### config.mk
export PLATFORM = ihp-sg13g2
export DESIGN_NAME = input_conditioner
export DESIGN_NICKNAME = d
export VERILOG_FILES = /design/src/rtl/input_conditioner.sv
export SDC_FILE = /design/constraint.sdc
export NUM_CORES = 1
export LEC_CHECK = 0
export BUFFER_PORTS_ARGS = -buffer_cell sg13g2_buf_2
export CAP_MARGIN = 20
export CORE_MARGIN = 30
export CORE_UTILIZATION = 45
export DETAILED_ROUTE_END_ITERATION = 12
export GPL_ROUTABILITY_DRIVEN = 0
export RECOVER_POWER = 25
export SYNTH_ARGS = -nofsm -noshare
export SYNTH_HDL_FRONTEND = slang
export SYNTH_SLANG_ARGS = --single-unit
### constraint.sdc
create_clock -name clk -period 2.1 [get_ports clk]
set_input_delay 0.42 -clock clk [delete_from_list [all_inputs] [get_ports clk]]
set_output_delay 0.42 -clock clk [all_outputs]
set_load 0.02 [all_outputs]
### src/rtl/input_conditioner.sv
// -----------------------------------------------------------------------------
// input_conditioner
// Multi-channel front end for asynchronous board inputs (buttons, switches).
// Each channel is synchronised and debounced, then drives a small press FSM
// that reports the debounced level and generates mode-selected event strobes
// (press, release, auto-repeat or none) plus a long-press strobe.
//
// Ports
//   clk         CPU clock, all state on its rising edge
//   rst_n       asynchronous active-low reset, clears every flop
//   in          [WIDTH]     raw asynchronous inputs, active high
//   mode        [2*WIDTH]   per-channel mode, bits [2i+1:2i]:
//                           00 press, 01 release, 10 auto-repeat, 11 level only
//   level       [WIDTH]     debounced level per channel (registered)
//   pulse       [WIDTH]     one-cycle event strobe per channel (registered)
//   long_press  [WIDTH]     one-cycle strobe when a hold reaches LONG_CNT_MAX
// -----------------------------------------------------------------------------
module input_conditioner #(
  parameter int unsigned WIDTH          = 4,
  parameter int unsigned SYNC_STAGES    = 2,
  parameter int unsigned SAMPLE_CNT_MAX = 25000,
  parameter int unsigned PULSE_CNT_MAX  = 200,
  parameter int unsigned LONG_CNT_MAX   = 2000,
  parameter int unsigned REPEAT_CNT_MAX = 400
) (
  input  logic               clk,
  input  logic               rst_n,
  input  logic [WIDTH-1:0]   in,
  input  logic [2*WIDTH-1:0] mode,
  output logic [WIDTH-1:0]   level,
  output logic [WIDTH-1:0]   pulse,
  output logic [WIDTH-1:0]   long_press
);

  // A one-cycle sample period still needs a 1-bit timer register.
  localparam int unsigned TMR_W  = (SAMPLE_CNT_MAX > 1) ? $clog2(SAMPLE_CNT_MAX) : 1;
  localparam int unsigned CNT_W  = $clog2(PULSE_CNT_MAX + 1);
  localparam int unsigned HOLD_W = $clog2(LONG_CNT_MAX + 1);
  localparam int unsigned REP_W  = $clog2(REPEAT_CNT_MAX + 1);

  localparam logic [1:0] MODE_PRESS   = 2'b00;
  localparam logic [1:0] MODE_RELEASE = 2'b01;
  localparam logic [1:0] MODE_REPEAT  = 2'b10;

  typedef enum logic [1:0] {
    ST_IDLE = 2'd0,
    ST_HELD = 2'd1,
    ST_LONG = 2'd2
  } state_e;

  // ---------------------------------------------------------------------------
  // Shared sample timer: tick_c marks the last cycle of each sample period.
  // ---------------------------------------------------------------------------
  logic [TMR_W-1:0] tmr_q, tmr_d;
  logic             tick_c;

  assign tick_c = (tmr_q == TMR_W'(SAMPLE_CNT_MAX - 1));

  always_comb begin
    tmr_d = tmr_q + TMR_W'(1);
    if (tick_c) begin
      tmr_d = '0;
    end
  end

  always_ff @(posedge clk or negedge rst_n) begin
    if (!rst_n) begin
      tmr_q <= '0;
    end else begin
      tmr_q <= tmr_d;
    end
  end

  // ---------------------------------------------------------------------------
  // Per-channel synchroniser, debounce counter and press FSM.
  // ---------------------------------------------------------------------------
  for (genvar i = 0; i < int'(WIDTH); i++) begin : g_ch
    logic [SYNC_STAGES-1:0] sync_q;
    logic                   s_c;
    logic [1:0]             mode_c;
    logic [CNT_W-1:0]       cnt_q, cnt_d;
    logic [HOLD_W-1:0]      hold_q, hold_d;
    logic [REP_W-1:0]       rep_q, rep_d;
    state_e                 state_q, state_d;
    logic                   level_q, level_d;
    logic                   pulse_q, pulse_d;
    logic                   long_q, long_d;
    logic                   accept_c;

    assign s_c    = sync_q[SYNC_STAGES-1];
    assign mode_c = mode[2*i +: 2];

    // Synchroniser chain for the asynchronous pin.
    always_ff @(posedge clk or negedge rst_n) begin
      if (!rst_n) begin
        sync_q <= '0;
      end else begin
        sync_q <= {sync_q[SYNC_STAGES-2:0], in[i]};
      end
    end

    // Consecutive-high sample counter, saturating at PULSE_CNT_MAX.
    always_comb begin
      cnt_d = cnt_q;
      if (tick_c) begin
        if (!s_c) begin
          cnt_d = '0;
        end else if (cnt_q != CNT_W'(PULSE_CNT_MAX)) begin
          cnt_d = cnt_q + CNT_W'(1);
        end
      end
    end

    // Press accepted on the tick where the counter reaches its maximum.
    assign accept_c = s_c && (cnt_d == CNT_W'(PULSE_CNT_MAX));

    // Next-state and output logic; events are only produced on a tick.
    always_comb begin
      state_d = state_q;
      hold_d  = hold_q;
      rep_d   = rep_q;
      level_d = level_q;
      pulse_d = 1'b0;
      long_d  = 1'b0;
      if (tick_c) begin
        case (state_q)
          ST_IDLE: begin
            if (accept_c) begin
              level_d = 1'b1;
              hold_d  = '0;
              state_d = ST_HELD;
              pulse_d = (mode_c == MODE_PRESS) || (mode_c == MODE_REPEAT);
            end
          end
          ST_HELD: begin
            if (!s_c) begin
              level_d = 1'b0;
              state_d = ST_IDLE;
              pulse_d = (mode_c == MODE_RELEASE);
            end else begin
              if (hold_q != HOLD_W'(LONG_CNT_MAX)) begin
                hold_d = hold_q + HOLD_W'(1);
              end
              if (hold_d == HOLD_W'(LONG_CNT_MAX)) begin
                long_d  = 1'b1;
                rep_d   = '0;
                state_d = ST_LONG;
              end
            end
          end
          ST_LONG: begin
            if (!s_c) begin
              level_d = 1'b0;
              state_d = ST_IDLE;
              pulse_d = (mode_c == MODE_RELEASE);
            end else if (mode_c == MODE_REPEAT) begin
              // Repeat interval only advances while in auto-repeat mode.
              if (rep_q != REP_W'(REPEAT_CNT_MAX)) begin
                rep_d = rep_q + REP_W'(1);
              end
              if (rep_d == REP_W'(REPEAT_CNT_MAX)) begin
                pulse_d = 1'b1;
                rep_d   = '0;
              end
            end
          end
          default: begin
            state_d = ST_IDLE;
            level_d = 1'b0;
          end
        endcase
      end
    end

    // Channel state and output registers.
    always_ff @(posedge clk or negedge rst_n) begin
      if (!rst_n) begin
        cnt_q   <= '0;
        hold_q  <= '0;
        rep_q   <= '0;
        state_q <= ST_IDLE;
        level_q <= 1'b0;
        pulse_q <= 1'b0;
        long_q  <= 1'b0;
      end else begin
        cnt_q   <= cnt_d;
        hold_q  <= hold_d;
        rep_q   <= rep_d;
        state_q <= state_d;
        level_q <= level_d;
        pulse_q <= pulse_d;
        long_q  <= long_d;
      end
    end

    assign level[i]      = level_q;
    assign pulse[i]      = pulse_q;
    assign long_press[i] = long_q;
  end

endmodule

### Word level (Yosys, flattened, before mapping)

Cells that the tools add are included.

* input port bits: 14
* logic and storage cells: 324
* output and inout port bits: 12
* bits in registers: 155

* equality and inequality tests: 73
* multiplexer cells: 161
* add/subtract/negate cells: 13
* reduce and logical (&&, ||, !) cells: 44

Operators by type and width (number)
* 9-bit 2-to-1 mux: 40
* 11-bit 2-to-1 mux: 24
* 8-bit 2-to-1 mux: 12
* 11-bit one-hot mux with 2 select lines: 4
* 9-bit one-hot mux with 2 select lines: 4
* 2-bit inequality test (second input constant): 28
* 1-bit 2-to-1 mux: 48
* 11-bit by 1-bit adder with 11-bit output (second input constant): 4
* 11-bit == test (second input constant): 4
* 11-bit inequality test (second input constant): 4
* 9-bit by 1-bit adder with 9-bit output (second input constant): 4
* 9-bit == test (second input constant): 4
* 9-bit inequality test (second input constant): 4
* 8-bit by 1-bit adder with 8-bit output (second input constant): 4
* 8-bit == test (second input constant): 4
* 2-bit 2-to-1 mux: 16
* 8-bit inequality test (second input constant): 4
* 4-bit AND reduction: 8
* 2-bit one-hot mux with 3 select lines: 4
* 6-bit AND reduction: 4
* 2-bit by 1-bit == test with 1-bit output (second input constant): 8
* 2-bit == test (second input constant): 8
* 2-bit zero test: 8
* 2-bit nonzero test: 8
* 10 further kinds: 31

### Longest topological paths before layout

Gate-level depths: netlist of run 1.

* depth in word-level cells: 12
* depth in mapped cells: 11

### Least setup slack after synthesis of run 1

OpenSTA, ideal clock, no wires.

* kind: register to register
* start point: reg tmr_q[0]
* end point: reg g_ch[1].hold_q[0]
* slack: 0.543 ns
* library setup time: 0.122 ns
* arrival: 1.435 ns
* path buffers: 4
* data required time: 1.978 ns
* stages on the path, launching flop included: 12
* clock period less this slack: 1.557 ns
* cell sequence: dfrbpq_1 -> and3_1 -> buf_8 -> and3_1 -> buf_1 -> nand2_1 -> buf_1 -> or2_1 -> a221oi_1 -> or2_1 -> buf_8 -> mux2_1

* cells in the longest elaborated chain, start to end: 6

Ends and longest elaborated chain
* start: declaration: RTL line 54 `logic [TMR_W-1:0] tmr_q, tmr_d;`
* start signal: assignment: RTL line 70 `tmr_q <= tmr_d;`
* 15-bit == test (*): RTL line 57 `assign tick_c = (tmr_q == TMR_W'(SAMPLE_CNT_MAX - 1));`
* 8-bit 2-to-1 mux: RTL line 105 `if (tick_c) begin`
* 8-bit == test: RTL line 115 `assign accept_c = s_c && (cnt_d == CNT_W'(PULSE_CNT_MAX));`
* 1-bit logical AND: RTL line 115
* 2-bit inequality test (no line)
* 4-bit AND reduction (no line) (*)
* end signal: assignment: RTL line 187 `hold_q <= hold_d;`
* end: declaration: RTL line 82 `logic [HOLD_W-1:0] hold_q, hold_d;`

Every way passes the cells marked *; elsewhere a longest branch is shown, timed or not.
A chain may end at the register's enable or synchronous reset.

### Worst setup path after layout of run 1

* start point: reg tmr_q[0]
* end point: reg g_ch[0].rep_q[8]

* cells in the longest elaborated chain, start to end: 2

Ends and longest elaborated chain
* 15-bit == test: RTL line 57
* 6-bit AND reduction (no line)
* end signal: assignment: RTL line 188 `rep_q <= rep_d;`
* end: declaration: RTL line 83 `logic [REP_W-1:0] rep_q, rep_d;`

No other way between the ends.

==> impl_metrics.csv, run 1 <==
group,metric,value,unit
global_routing,antenna_found_initial,0,
final_layout,utilization,0.499,
sta,setup_viol,0,
outcome,violations,"max-fanout violations",
worst_setup_path,criticalPathCategory,"reg2reg",
cts,clk_latency,0.37,ns
route,vias_per_cell,6.59,
placed_design,post-dp-hpwl,20900,um
synth,ys_ff_latch,155,
floorplan,chipWidth,252,um
synth,ys_types,32,
pwr,peakVddDrop,0.0152,V
final_layout,nets,1216,
final_layout,diodes,0,
worst_setup_path,ff2ff_path_depth,7,
pwr,total_power,7.34,mW
synth,synth_cells,1155,
worst_hold_path,hold-path-endpoint,"g_ch[2].sync_q[0]",
worst_setup_path,start_kind,"flop",
cts,cts_made_buffers,49,
route,drc_errors,0,
floorplan,start_util,0.458,
sta,setup_tns,0,ns
run,cap_violations,0,
cts,clkSinkCount,155,
global_routing,grt_max_degree,17,
route,wl,28800,um
floorplan,core-area,36100,um2
route,wl_metal4,627,um
final_layout,layout-drive-gt1-share,0.0680,
global_routing,grt_usage,0.0614,
cts,cts_tree,"done",
floorplan,rows,50,
cts,clkTransAtPathRegs,0.03,ns
sta,worst_pin_slew,0.378,ns
sta,slew_headroom,0.849,
worst_setup_path,worstPathMaxFanout,8,
synth,yosysSeqAreaShare,0.460,
route,final_antenna_net_count,0,
route,wl_metal3,12900,um
placed_design,placed_area,16500,um2
route,drt_iter0_markers,392,
cts,postCtsSetupRepairBufs,0,
sta,fin_skew,0.00622,ns
final_layout,area_delta_synth_final,9.04,%
floorplan,nWellTaps,0,
synth,synth.avg_cell_area,14.3,um2
sta,finalMaxSlewViolations,0,
floorplan,die-height,252,um
synth,synth_nets,1169,
worst_hold_path,hold_depth,1,
worst_setup_path,cp-end-kind,"flop",
floorplan,io_pins,26,
global_routing,grt-ovfl-total,0,
synth,ys.warnings.count,1,
route,wl_per_cell,23.9,um
global_routing,grt_pass1_wl,47200,um
route,wl_metal2,15300,um
sta,drv_fanout,1,
synth,syn_area,16500,um2
cts,cts_buffer_depth,3,
placed_design,pre_cts_ws,0.142,ns
outcome,status,"finished, violations left",
sta,rsz0062_at_grt,"false",
cts,root_buffer,"buf_8",
worst_hold_path,hold_start,"in[2]",
placed_design,io_buffers,25,
worst_setup_path,timing.rr.end,"g_ch[0].rep_q[8]",
worst_hold_path,hold_path.class,"in2reg",
sta,hold_viol,0,
sta,period_needed,1.88,ns
pwr,power.density,407,nW/um2
route,route.vias.total,7940,
worst_setup_path,worstPathRequired,2.34,ns
worst_setup_path,r2r_start,"tmr_q[0]",
sta,fin_crit_sh,0.893,
sta,fin_ws,0.224,ns
global_routing,grt_pass1_vias,7888,
route,drt_pre_antenna_iters,4,
cts,cts_htree_levels,5,
worst_setup_path,arrival,2.12,ns
final_layout,final_area,18000,um2
pwr,p_leak,1210,nW
floorplan,dieArea,63300,um2
worst_setup_path,r2r_slack,0.22,ns
sta,fmax,0.533,GHz
## report_power, final
group / internal, mW / switching (mW)
clock network: 2.26 / 1.01
registers: 3.99 / 0.00494
logic: 0.0191 / 0.0583
total: 6.27 / 1.07
## registers in the layout, indices dropped and copies added (netlist names)
| register | cells |
|---|---|
| g_ch.pulse_q | 4 |
| g_ch.rep_q | 36 |
| g_ch.long_q | 4 |
| g_ch.state_q | 8 |
| tmr_q | 15 |
| g_ch.cnt_q | 32 |
| g_ch.level_q | 4 |
| g_ch.hold_q | 44 |
| g_ch.sync_q | 8 |
## logic make-up (layout without fill, tap and decap cells)
family,Yosys count,count (layout),synth area share
simple gates,516,516,0.281
compound gates,273,273,0.161
buf+inv,188,238,0.0771
flops,155,155,0.460
xor+xnor,16,16,0.0141
mux,7,7,0.00769
## stage by stage
step                      hold slack [ns]  instances
after global routing               0.0921       1205
after detailed placement            0.185       1151
after CTS                           0.107       1205
final                               0.136       1205
after global placement              0.185       1151
after floorplan                     0.184       1155
## per-layer routing
metal,up-vias,track usage,part of all wire
Metal1,4175,-,-
Metal2,3620,0.151,0.53
Metal3,143,0.100,0.45
Metal4,2,0,0.022
Metal5,-,0,0.00052
## cells in the mapped netlist
library cell | count | area, um2
nand2b_1 | 30 | 272
nand4_1 | 30 | 327
nor4_1 | 29 | 316
nor2b_1 | 19 | 172
nand3b_1 | 9 | 114
nor3_2 | 3 | 49.0
inv_1 | 82 | 446
o21ai_1 | 162 | 1470
and4_1 | 10 | 145
buf_1 | 93 | 675
buf_4 | 1 | 14.5
nor3_1 | 63 | 572
nand3_1 | 64 | 581
a21oi_1 | 52 | 472
or3_1 | 4 | 50.8
or2_1 | 22 | 200
and3_1 | 10 | 127
nor2_2 | 3 | 32.7
nor2_1 | 87 | 631
mux2_1 | 7 | 127
buf_8 | 2 | 47.2
dfrbpq_1 | 155 | 7590
or4_1 | 2 | 29.0
a221oi_1 | 4 | 58.1
a21o_1 | 31 | 394
nor2b_2 | 1 | 12.7
xor2_1 | 6 | 87.1
buf_2 | 10 | 90.7
a22oi_1 | 24 | 260
xnor2_1 | 10 | 145
and2_1 | 38 | 345
nand2_1 | 92 | 668
## how the worst max path moves through the flow
stage,start,endpoint,slack [ns],cells past startpoint
after detailed placement,tmr_q[13],g_ch[3].hold_q[5],0.14,8
after global placement,tmr_q[5],g_ch[3].hold_q[4],0.12,8
after global routing,tmr_q[0],g_ch[0].rep_q[8],0.04,7
final,tmr_q[0],g_ch[0].rep_q[8],0.22,7
after CTS,tmr_q[13],g_ch[3].hold_q[9],0.14,8
after floorplan,tmr_q[0],g_ch[1].hold_q[0],0.54,11
## worst max-delay path, stage by stage (launching register included)
cell	delay, ns
dfrbpq_1	0.20
and3_1	0.17
buf_1	0.16
and3_1	0.27
nand3_1	0.29
nor2_1	0.29
nand4_1	0.24
o21ai_1	0.13
## cell type report
cell class                      count  area [um2]
Fill cell                        2116       18100
Multi-Input combinational cell    812        7660
Sequential cell                   155        7590
Clock buffer                       49        1500
Timing Repair Buffer              102         786
Inverter                           82         446
Clock inverter                      5        27.2
## timing repair
item,4_1_cts,5_1_grt
gates resized for setup,0,1
endpoints found under the setup margin,0,4
hold endpoints to repair,0,0
hold buffers,0,0
## layout by cell type, fill, tap and decap left out, drive strengths merged, types with 29 or more instances in the layout
| master | instances |
|---|---|
| nand3 | 64 |
| nor4 | 29 |
| buf | 151 |
| dfrbpq | 155 |
| and2 | 38 |
| nor2 | 90 |
| a21o | 31 |
| nand2b | 30 |
| inv | 87 |
| nor3 | 66 |
| o21ai | 162 |
| a21oi | 52 |
| nand2 | 92 |
| nand4 | 30 |
No activity file was read; power rests on OpenSTA's default activity.
==> run 2, diff against run 1 <==
--- a/config.mk
+++ b/config.mk
@@ -11,4 +11,6 @@
 export CORE_UTILIZATION = 45
+export CTS_CLUSTER_SIZE = 5
 export DETAILED_ROUTE_END_ITERATION = 12
 export GPL_ROUTABILITY_DRIVEN = 0
+export PLACE_DENSITY = 0.62
 export RECOVER_POWER = 25
==> constraint.sdc (replaced) <==
create_clock -name clk -period 2.1 [get_ports clk]
set_input_delay 0.105 -clock clk [delete_from_list [all_inputs] [get_ports clk]]
set_output_delay 0.105 -clock clk [all_outputs]
set_load 0.02 [all_outputs]
==> run 2 against run 1 <==
  * The run still ends with max-fanout violations unresolved
  * Core utilization is 0.29 points higher
  * Non-clock buffer count is 5 higher
  * Design area is 0.58% higher
  * Via count is 0.48% lower
  * Register-to-register slack hardly changed
  * Combinational power is 15% higher
  * Sequential power hardly changed
  * Clock power hardly changed
  * Die area stayed put
  * Fmax is 0.53% lower
  * Clock skew hardly changed
  * Critical path type unchanged
  * Critical endpoint is now g_ch[0].hold_q[10]
  * Largest cell class unchanged
==> impl_metrics.csv, run 2 (synthesis results as in run 1) <==
group,metric,value,unit
sta,fin_crit_sh,0.898,
run,cap_violations,0,
sta,drv_fanout,1,
final_layout,area_delta_synth_final,9.67,%
worst_setup_path,criticalPathCategory,"reg2reg",
placed_design,io_buffers,25,
cts,cts_made_buffers,49,
worst_setup_path,timing.rr.end,"g_ch[0].hold_q[10]",
final_layout,layout-drive-gt1-share,0.0669,
floorplan,core-area,36100,um2
worst_hold_path,hold-path-endpoint,"g_ch[2].pulse_q",
global_routing,grt_pass1_vias,7832,
global_routing,antenna_found_initial,0,
cts,cts_resized,0,
pwr,power.density,405,nW/um2
worst_setup_path,r2r_slack,0.21,ns
pwr,p_leak,1220,nW
final_layout,nets,1221,
cts,clk_latency,0.37,ns
floorplan,start_util,0.458,
pwr,share_seq_of_total_power,0.543,
worst_setup_path,ff2ff_path_depth,9,
pwr,switching_share,0.146,
pwr,p_sw,1.07,mW
floorplan,chipWidth,252,um
route,final_antenna_net_count,0,
global_routing,grt_usage,0.0608,
outcome,violations,"max-fanout violations",
sta,slew_headroom,0.830,
route,drt_iter0_markers,400,
pwr,clkPwrFrac,0.445,
sta,fmax,0.530,GHz
route,wl,28800,um
worst_setup_path,start_kind,"flop",
cts,root_buffer,"buf_8",
sta,worst_pin_slew,0.425,ns
sta,hold_viol,0,
final_layout,largest_reg_flops,44,
global_routing,grt-ovfl-total,0,
worst_hold_path,hold_path.class,"in2reg",
cts,clkSinkCount,155,
sta,finalMaxSlewViolations,0,
floorplan,rows,50,
placed_design,post-dp-hpwl,21200,um
sta,period_needed,1.89,ns
pwr,peakVddDrop,0.0119,V
cts,cts_htree_levels,5,
cts,holdBufCountCts,8,
route,route.vias.total,7902,
worst_setup_path,worstPathRequired,2.35,ns
worst_hold_path,hold_start,"mode[4]",
floorplan,die-height,252,um
final_layout,final_cell_mix,"162 x o21ai_1, 155 x dfrbpq_1, 92 x nand2_1, 87 x nor2_1, 87 x inv_1",
floorplan,dieArea,63300,um2
sta,rsz0062_at_grt,"false",
floorplan,io_pins,26,
sta,setup_tns,0,ns
route,drc_errors,0,
route,wl_per_cell,23.8,um
worst_setup_path,worstPathMaxFanout,5,
global_routing,grt_max_degree,17,
final_layout,final_common_cell,"o21ai_1",
cts,cts_buffer_depth,3,
sta,fin_skew,0.00649,ns
final_layout,fillCellCount,2068,
pwr,combPwrFrac,0.012,
pwr,intPower,6.28,mW
final_layout,regMostFlops,"g_ch.hold_q",
final_layout,utilization,0.502,
route,drt_pre_antenna_iters,5,
cts,postCtsSetupRepairBufs,0,
global_routing,grt_pass1_wl,46900,um
cts,clkTransAtPathRegs,0.03,ns
worst_hold_path,hold_depth,3,
final_layout,top_regs,"g_ch.hold_q x44, g_ch.rep_q x36, g_ch.cnt_q x32",
outcome,status,"finished, violations left",
final_layout,diodes,0,
sta,setup_viol,0,
worst_setup_path,arrival,2.14,ns
worst_setup_path,r2r_start,"tmr_q[0]",
route,vias_per_cell,6.53,
worst_setup_path,cp-end-kind,"flop",
floorplan,nWellTaps,0,
cts,cts_tree,"done",
[run 2: power by group through the flow]
stage	combinational (mW)	sequential [mW]	clock, mW
finish	0.0889	3.99	3.27
global route	0.0991	3.99	3.45
CTS	0.0919	3.99	3.31
detailed placement	0.0825	4.02	0
global placement	0.0823	4.02	0
floorplan	0.0175	4.02	0
[run 2: metrics by stage]
step / setup WS [ns] / area, um2 / power [mW] / hold slack [ns] / std cells
after floorplan: 0.543 / 16500 / 4.04 / 0.137 / 1155
final: 0.214 / 18100 / 7.35 / 0.0227 / 1210
after global routing: 0.0145 / 18100 / 7.54 / 0.00464 / 1210
after global placement: 0.223 / 16500 / 4.11 / 0.184 / 1148
after CTS: 0.224 / 18100 / 7.39 / 0.000215 / 1210
after detailed placement: 0.230 / 16500 / 4.11 / 0.184 / 1148
[run 2: worst max path at each step]
stage                         from                  to  slack, ns  depth (start not counted)
after global routing      tmr_q[8]    g_ch[2].rep_q[2]       0.01                          8
after detailed placement  tmr_q[0]  g_ch[0].hold_q[10]       0.23                          9
after CTS                 tmr_q[5]   g_ch[3].hold_q[5]       0.22                          8
final                     tmr_q[0]  g_ch[0].hold_q[10]       0.21                          9
after global placement    tmr_q[5]   g_ch[3].hold_q[5]       0.22                          8
after floorplan           tmr_q[0]   g_ch[1].hold_q[0]       0.54                         11
[run 2: area by class of cell]
type,instances,area (um2),share of cell area
flip-flops and latches,155,7590,0.419
multi-input cells,812,7660,0.423
clock inverters,5,27.2,0.00150
inverters,82,446,0.0246
repair buffers,107,894,0.0494
clock buffers,49,1500,0.0830
[run 2: critical path, cell delays in order, from the launching register on]
cell and delay [ns]:
dfrbpq_1 0.21, and3_1 0.20, nand3_1 0.19, buf_1 0.17, nor4_1 0.22, xnor2_1 0.12, buf_1 0.13, nor4_1 0.32
nor2_1 0.09, mux2_1 0.12
[run 2: per-layer routing]
layer	global-route usage	up-vias	routed length (um)
Metal1	-	4183	-
Metal5	0	-	5
Metal4	0	2	543
Metal3	0.100	114	13000
Metal2	0.148	3603	15300
==> run 3, diff against run 2 <==
CORE_ASPECT_RATIO = 0.75   (was default)
RECOVER_POWER = 100   (was 25)
clock period = 1.9 ns   (was 2.1 ns; I/O delays follow)
==> run 3 against run 2 <==
  * The run still ends with max-fanout violations unresolved
  * Design area up 1.1%
  * Combinational power rose by 12%
  * Sequential cell count did not move
  * Clock power is 11% higher
  * Clock-buffer cell count unchanged
  * Fmax grew 6.8%
  * Cell count increased by 2.1%
==> impl_metrics.csv, run 3 (synthesis results as in run 1) <==
group,metric,value,unit
sta,fin_crit_sh,0.929,
sta,drv_fanout,1,
cts,clkTransAtPathRegs,0.03,ns
floorplan,nWellTaps,0,
cts,cts_made_buffers,49,
global_routing,antenna_found_initial,0,
final_layout,nets,1246,
floorplan,chipWidth,281,um
route,wl_metal3,14400,um
sta,fin_skew,0.0130,ns
route,wl_metal4,431,um
final_layout,regArea,7590,um2
worst_setup_path,crit_family,"simple AND/OR/NAND/NOR gates",
sta,slew_headroom,0.861,
final_layout,final_cell_mix,"162 x o21ai_1, 155 x dfrbpq_1, 107 x buf_1, 92 x nand2_1, 87 x inv_1",
placed_design,post-dp-hpwl,21600,um
floorplan,die-height,226,um
route,drc_errors,0,
worst_setup_path,cp_slowest_cell,"dfrbpq_1",
route,final_antenna_net_count,0,
worst_setup_path,cp-end-kind,"flop",
pwr,peakVddDrop,0.00871,V
floorplan,rows,43,
cts,clkSinkCount,155,
final_layout,final_area,18300,um2
cts,cts_htree_levels,5,
run,cap_violations,0,
final_layout,regMostFlops,"g_ch.hold_q",
cts,root_buffer,"buf_8",
worst_setup_path,timing.rr.end,"g_ch[1].hold_q[0]",
sta,setup_viol,0,
final_layout,area_delta_synth_final,10.8,%
worst_hold_path,hold_path.class,"in2reg",
global_routing,grt_pass1_vias,7972,
worst_setup_path,arrival,2.03,ns
pwr,p_leak,1190,nW
route,route.vias.total,7988,
route,wl,29500,um
outcome,violations,"max-fanout violations",
route,vias_per_cell,6.47,
sta,setup_tns,0,ns
cts,clk_latency,0.38,ns
worst_setup_path,criticalPathCategory,"reg2reg",
cts,cts_buffer_depth,3,
route,drt_iter0_markers,422,
worst_hold_path,hold-path-endpoint,"g_ch[1].pulse_q",
floorplan,start_util,0.460,
final_layout,diodes,0,
pwr,power.density,445,nW/um2
final_layout,layout-drive-gt1-share,0.0591,
final_layout,final_common_cell,"o21ai_1",
worst_setup_path,start_kind,"flop",
placed_design,io_buffers,25,
worst_hold_path,hold_start,"mode[2]",
global_routing,grt_usage,0.0605,
worst_setup_path,ff2ff_path_depth,9,
worst_setup_path,r2r_slack,0.13,ns
final_layout,largest_reg_flops,44,
sta,fmax,0.567,GHz
outcome,status,"finished, violations left",
worst_setup_path,worstPathRequired,2.16,ns
global_routing,grt_max_degree,17,
global_routing,grt-ovfl-total,0,
floorplan,core-area,35900,um2
worst_setup_path,crit_buf_inv,2,
route,drt_pre_antenna_iters,4,
floorplan,dieArea,63600,um2
sta,finalMaxSlewViolations,0,
worst_setup_path,r2r_start,"tmr_q[0]",
final_layout,fillCellCount,2065,
route,wl_metal2,14600,um
sta,hold_viol,0,
sta,worst_pin_slew,0.349,ns
worst_setup_path,crit_chain,"and3_1 > nand3_1 > buf_1 > nor4_1 > nor4_1 > a221oi_1 > buf_1 > or2_1 > mux2_1",
sta,period_needed,1.77,ns
worst_setup_path,worstPathMaxFanout,6,
placed_design,placed_area,16600,um2
route,wl_per_cell,23.9,um
worst_hold_path,hold_depth,4,
final_layout,top_regs,"g_ch.hold_q x44, g_ch.rep_q x36, g_ch.cnt_q x32",
cts,cts_tree,"done",
final_layout,multi_input_area,7660,um2
floorplan,io_pins,26,
global_routing,grt_pass1_wl,47900,um
worst_setup_path,slowest_delay,0.21,ns
sta,rsz0062_at_grt,"false",
-- run 3: cell types whose count changed in the layout (fill, tap and decap cells not counted), sizes merged --
cell and delta:
dlygate4sd3 +2, buf +23
-- run 3: what timing repair did --
item                                    CTS  global route
hold buffers                             10             0
setup buffers                             0             6
endpoints found under the setup margin    0            44
resized for setup                         0             3
hold endpoints to repair                  8             0
-- run 3: final cells by class --
cell class                 count  area share
multi-input combinational    812       0.418
sequential                   155       0.415
clock buffer                  49      0.0821
timing repair buffer         132      0.0593
inverter                      82      0.0244
clock inverter                 5     0.00149
-- run 3: worst max path at each step --
stage | from | to | slack (ns) | cells after the start
after floorplan | tmr_q[0] | g_ch[1].hold_q[0] | 0.34 | 11
after detailed placement | tmr_q[5] | g_ch[3].hold_q[7] | 0.06 | 9
after global placement | tmr_q[5] | g_ch[3].hold_q[7] | 0.14 | 9
after global routing | tmr_q[0] | g_ch[1].rep_q[4] | 0.02 | 10
final | tmr_q[0] | g_ch[1].hold_q[0] | 0.13 | 9
after CTS | tmr_q[5] | g_ch[3].hold_q[7] | 0.06 | 9
-- run 3: per-stage QoR --
step	instances	setup slack (ns)	utilization	total power, mW	hold WS [ns]
after floorplan	1155	0.343	-	4.46	0.127
after global placement	1165	0.144	0.463	4.54	0.184
after detailed placement	1165	0.0598	0.463	4.54	0.187
after CTS	1229	0.0576	0.510	8.19	0.00422
after global routing	1235	0.0236	0.510	8.35	0.0401
final	1235	0.135	0.510	8.15	0.0278
-- run 3: power breakdown --
part | total (mW) | internal (mW) | switching (mW)
Combinational | 0.100 | 0.0321 | 0.0679
Clock | 3.64 | 2.50 | 1.14
Sequential | 4.41 | 4.41 | 0.00545
Total | 8.15 | 6.94 | 1.21
-- run 3: metal layers --
| layer | global-route usage | vias up | part of all wire |
|---|---|---|---|
| Metal5 | 0 | - | 0.00092 |
| Metal4 | 0.000135 | 4 | 0.015 |
| Metal3 | 0.108 | 117 | 0.49 |
| Metal2 | 0.136 | 3634 | 0.50 |
| Metal1 | - | 4233 | - |
-- run 3: worst register-to-register path: stages, from the launching register on --
cell and delay (ns):
dfrbpq_1 0.21, and3_1 0.21, nand3_1 0.21, buf_1 0.13
nor4_1 0.15, nor4_1 0.11, a221oi_1 0.16, buf_1 0.13
or2_1 0.17, mux2_1 0.19
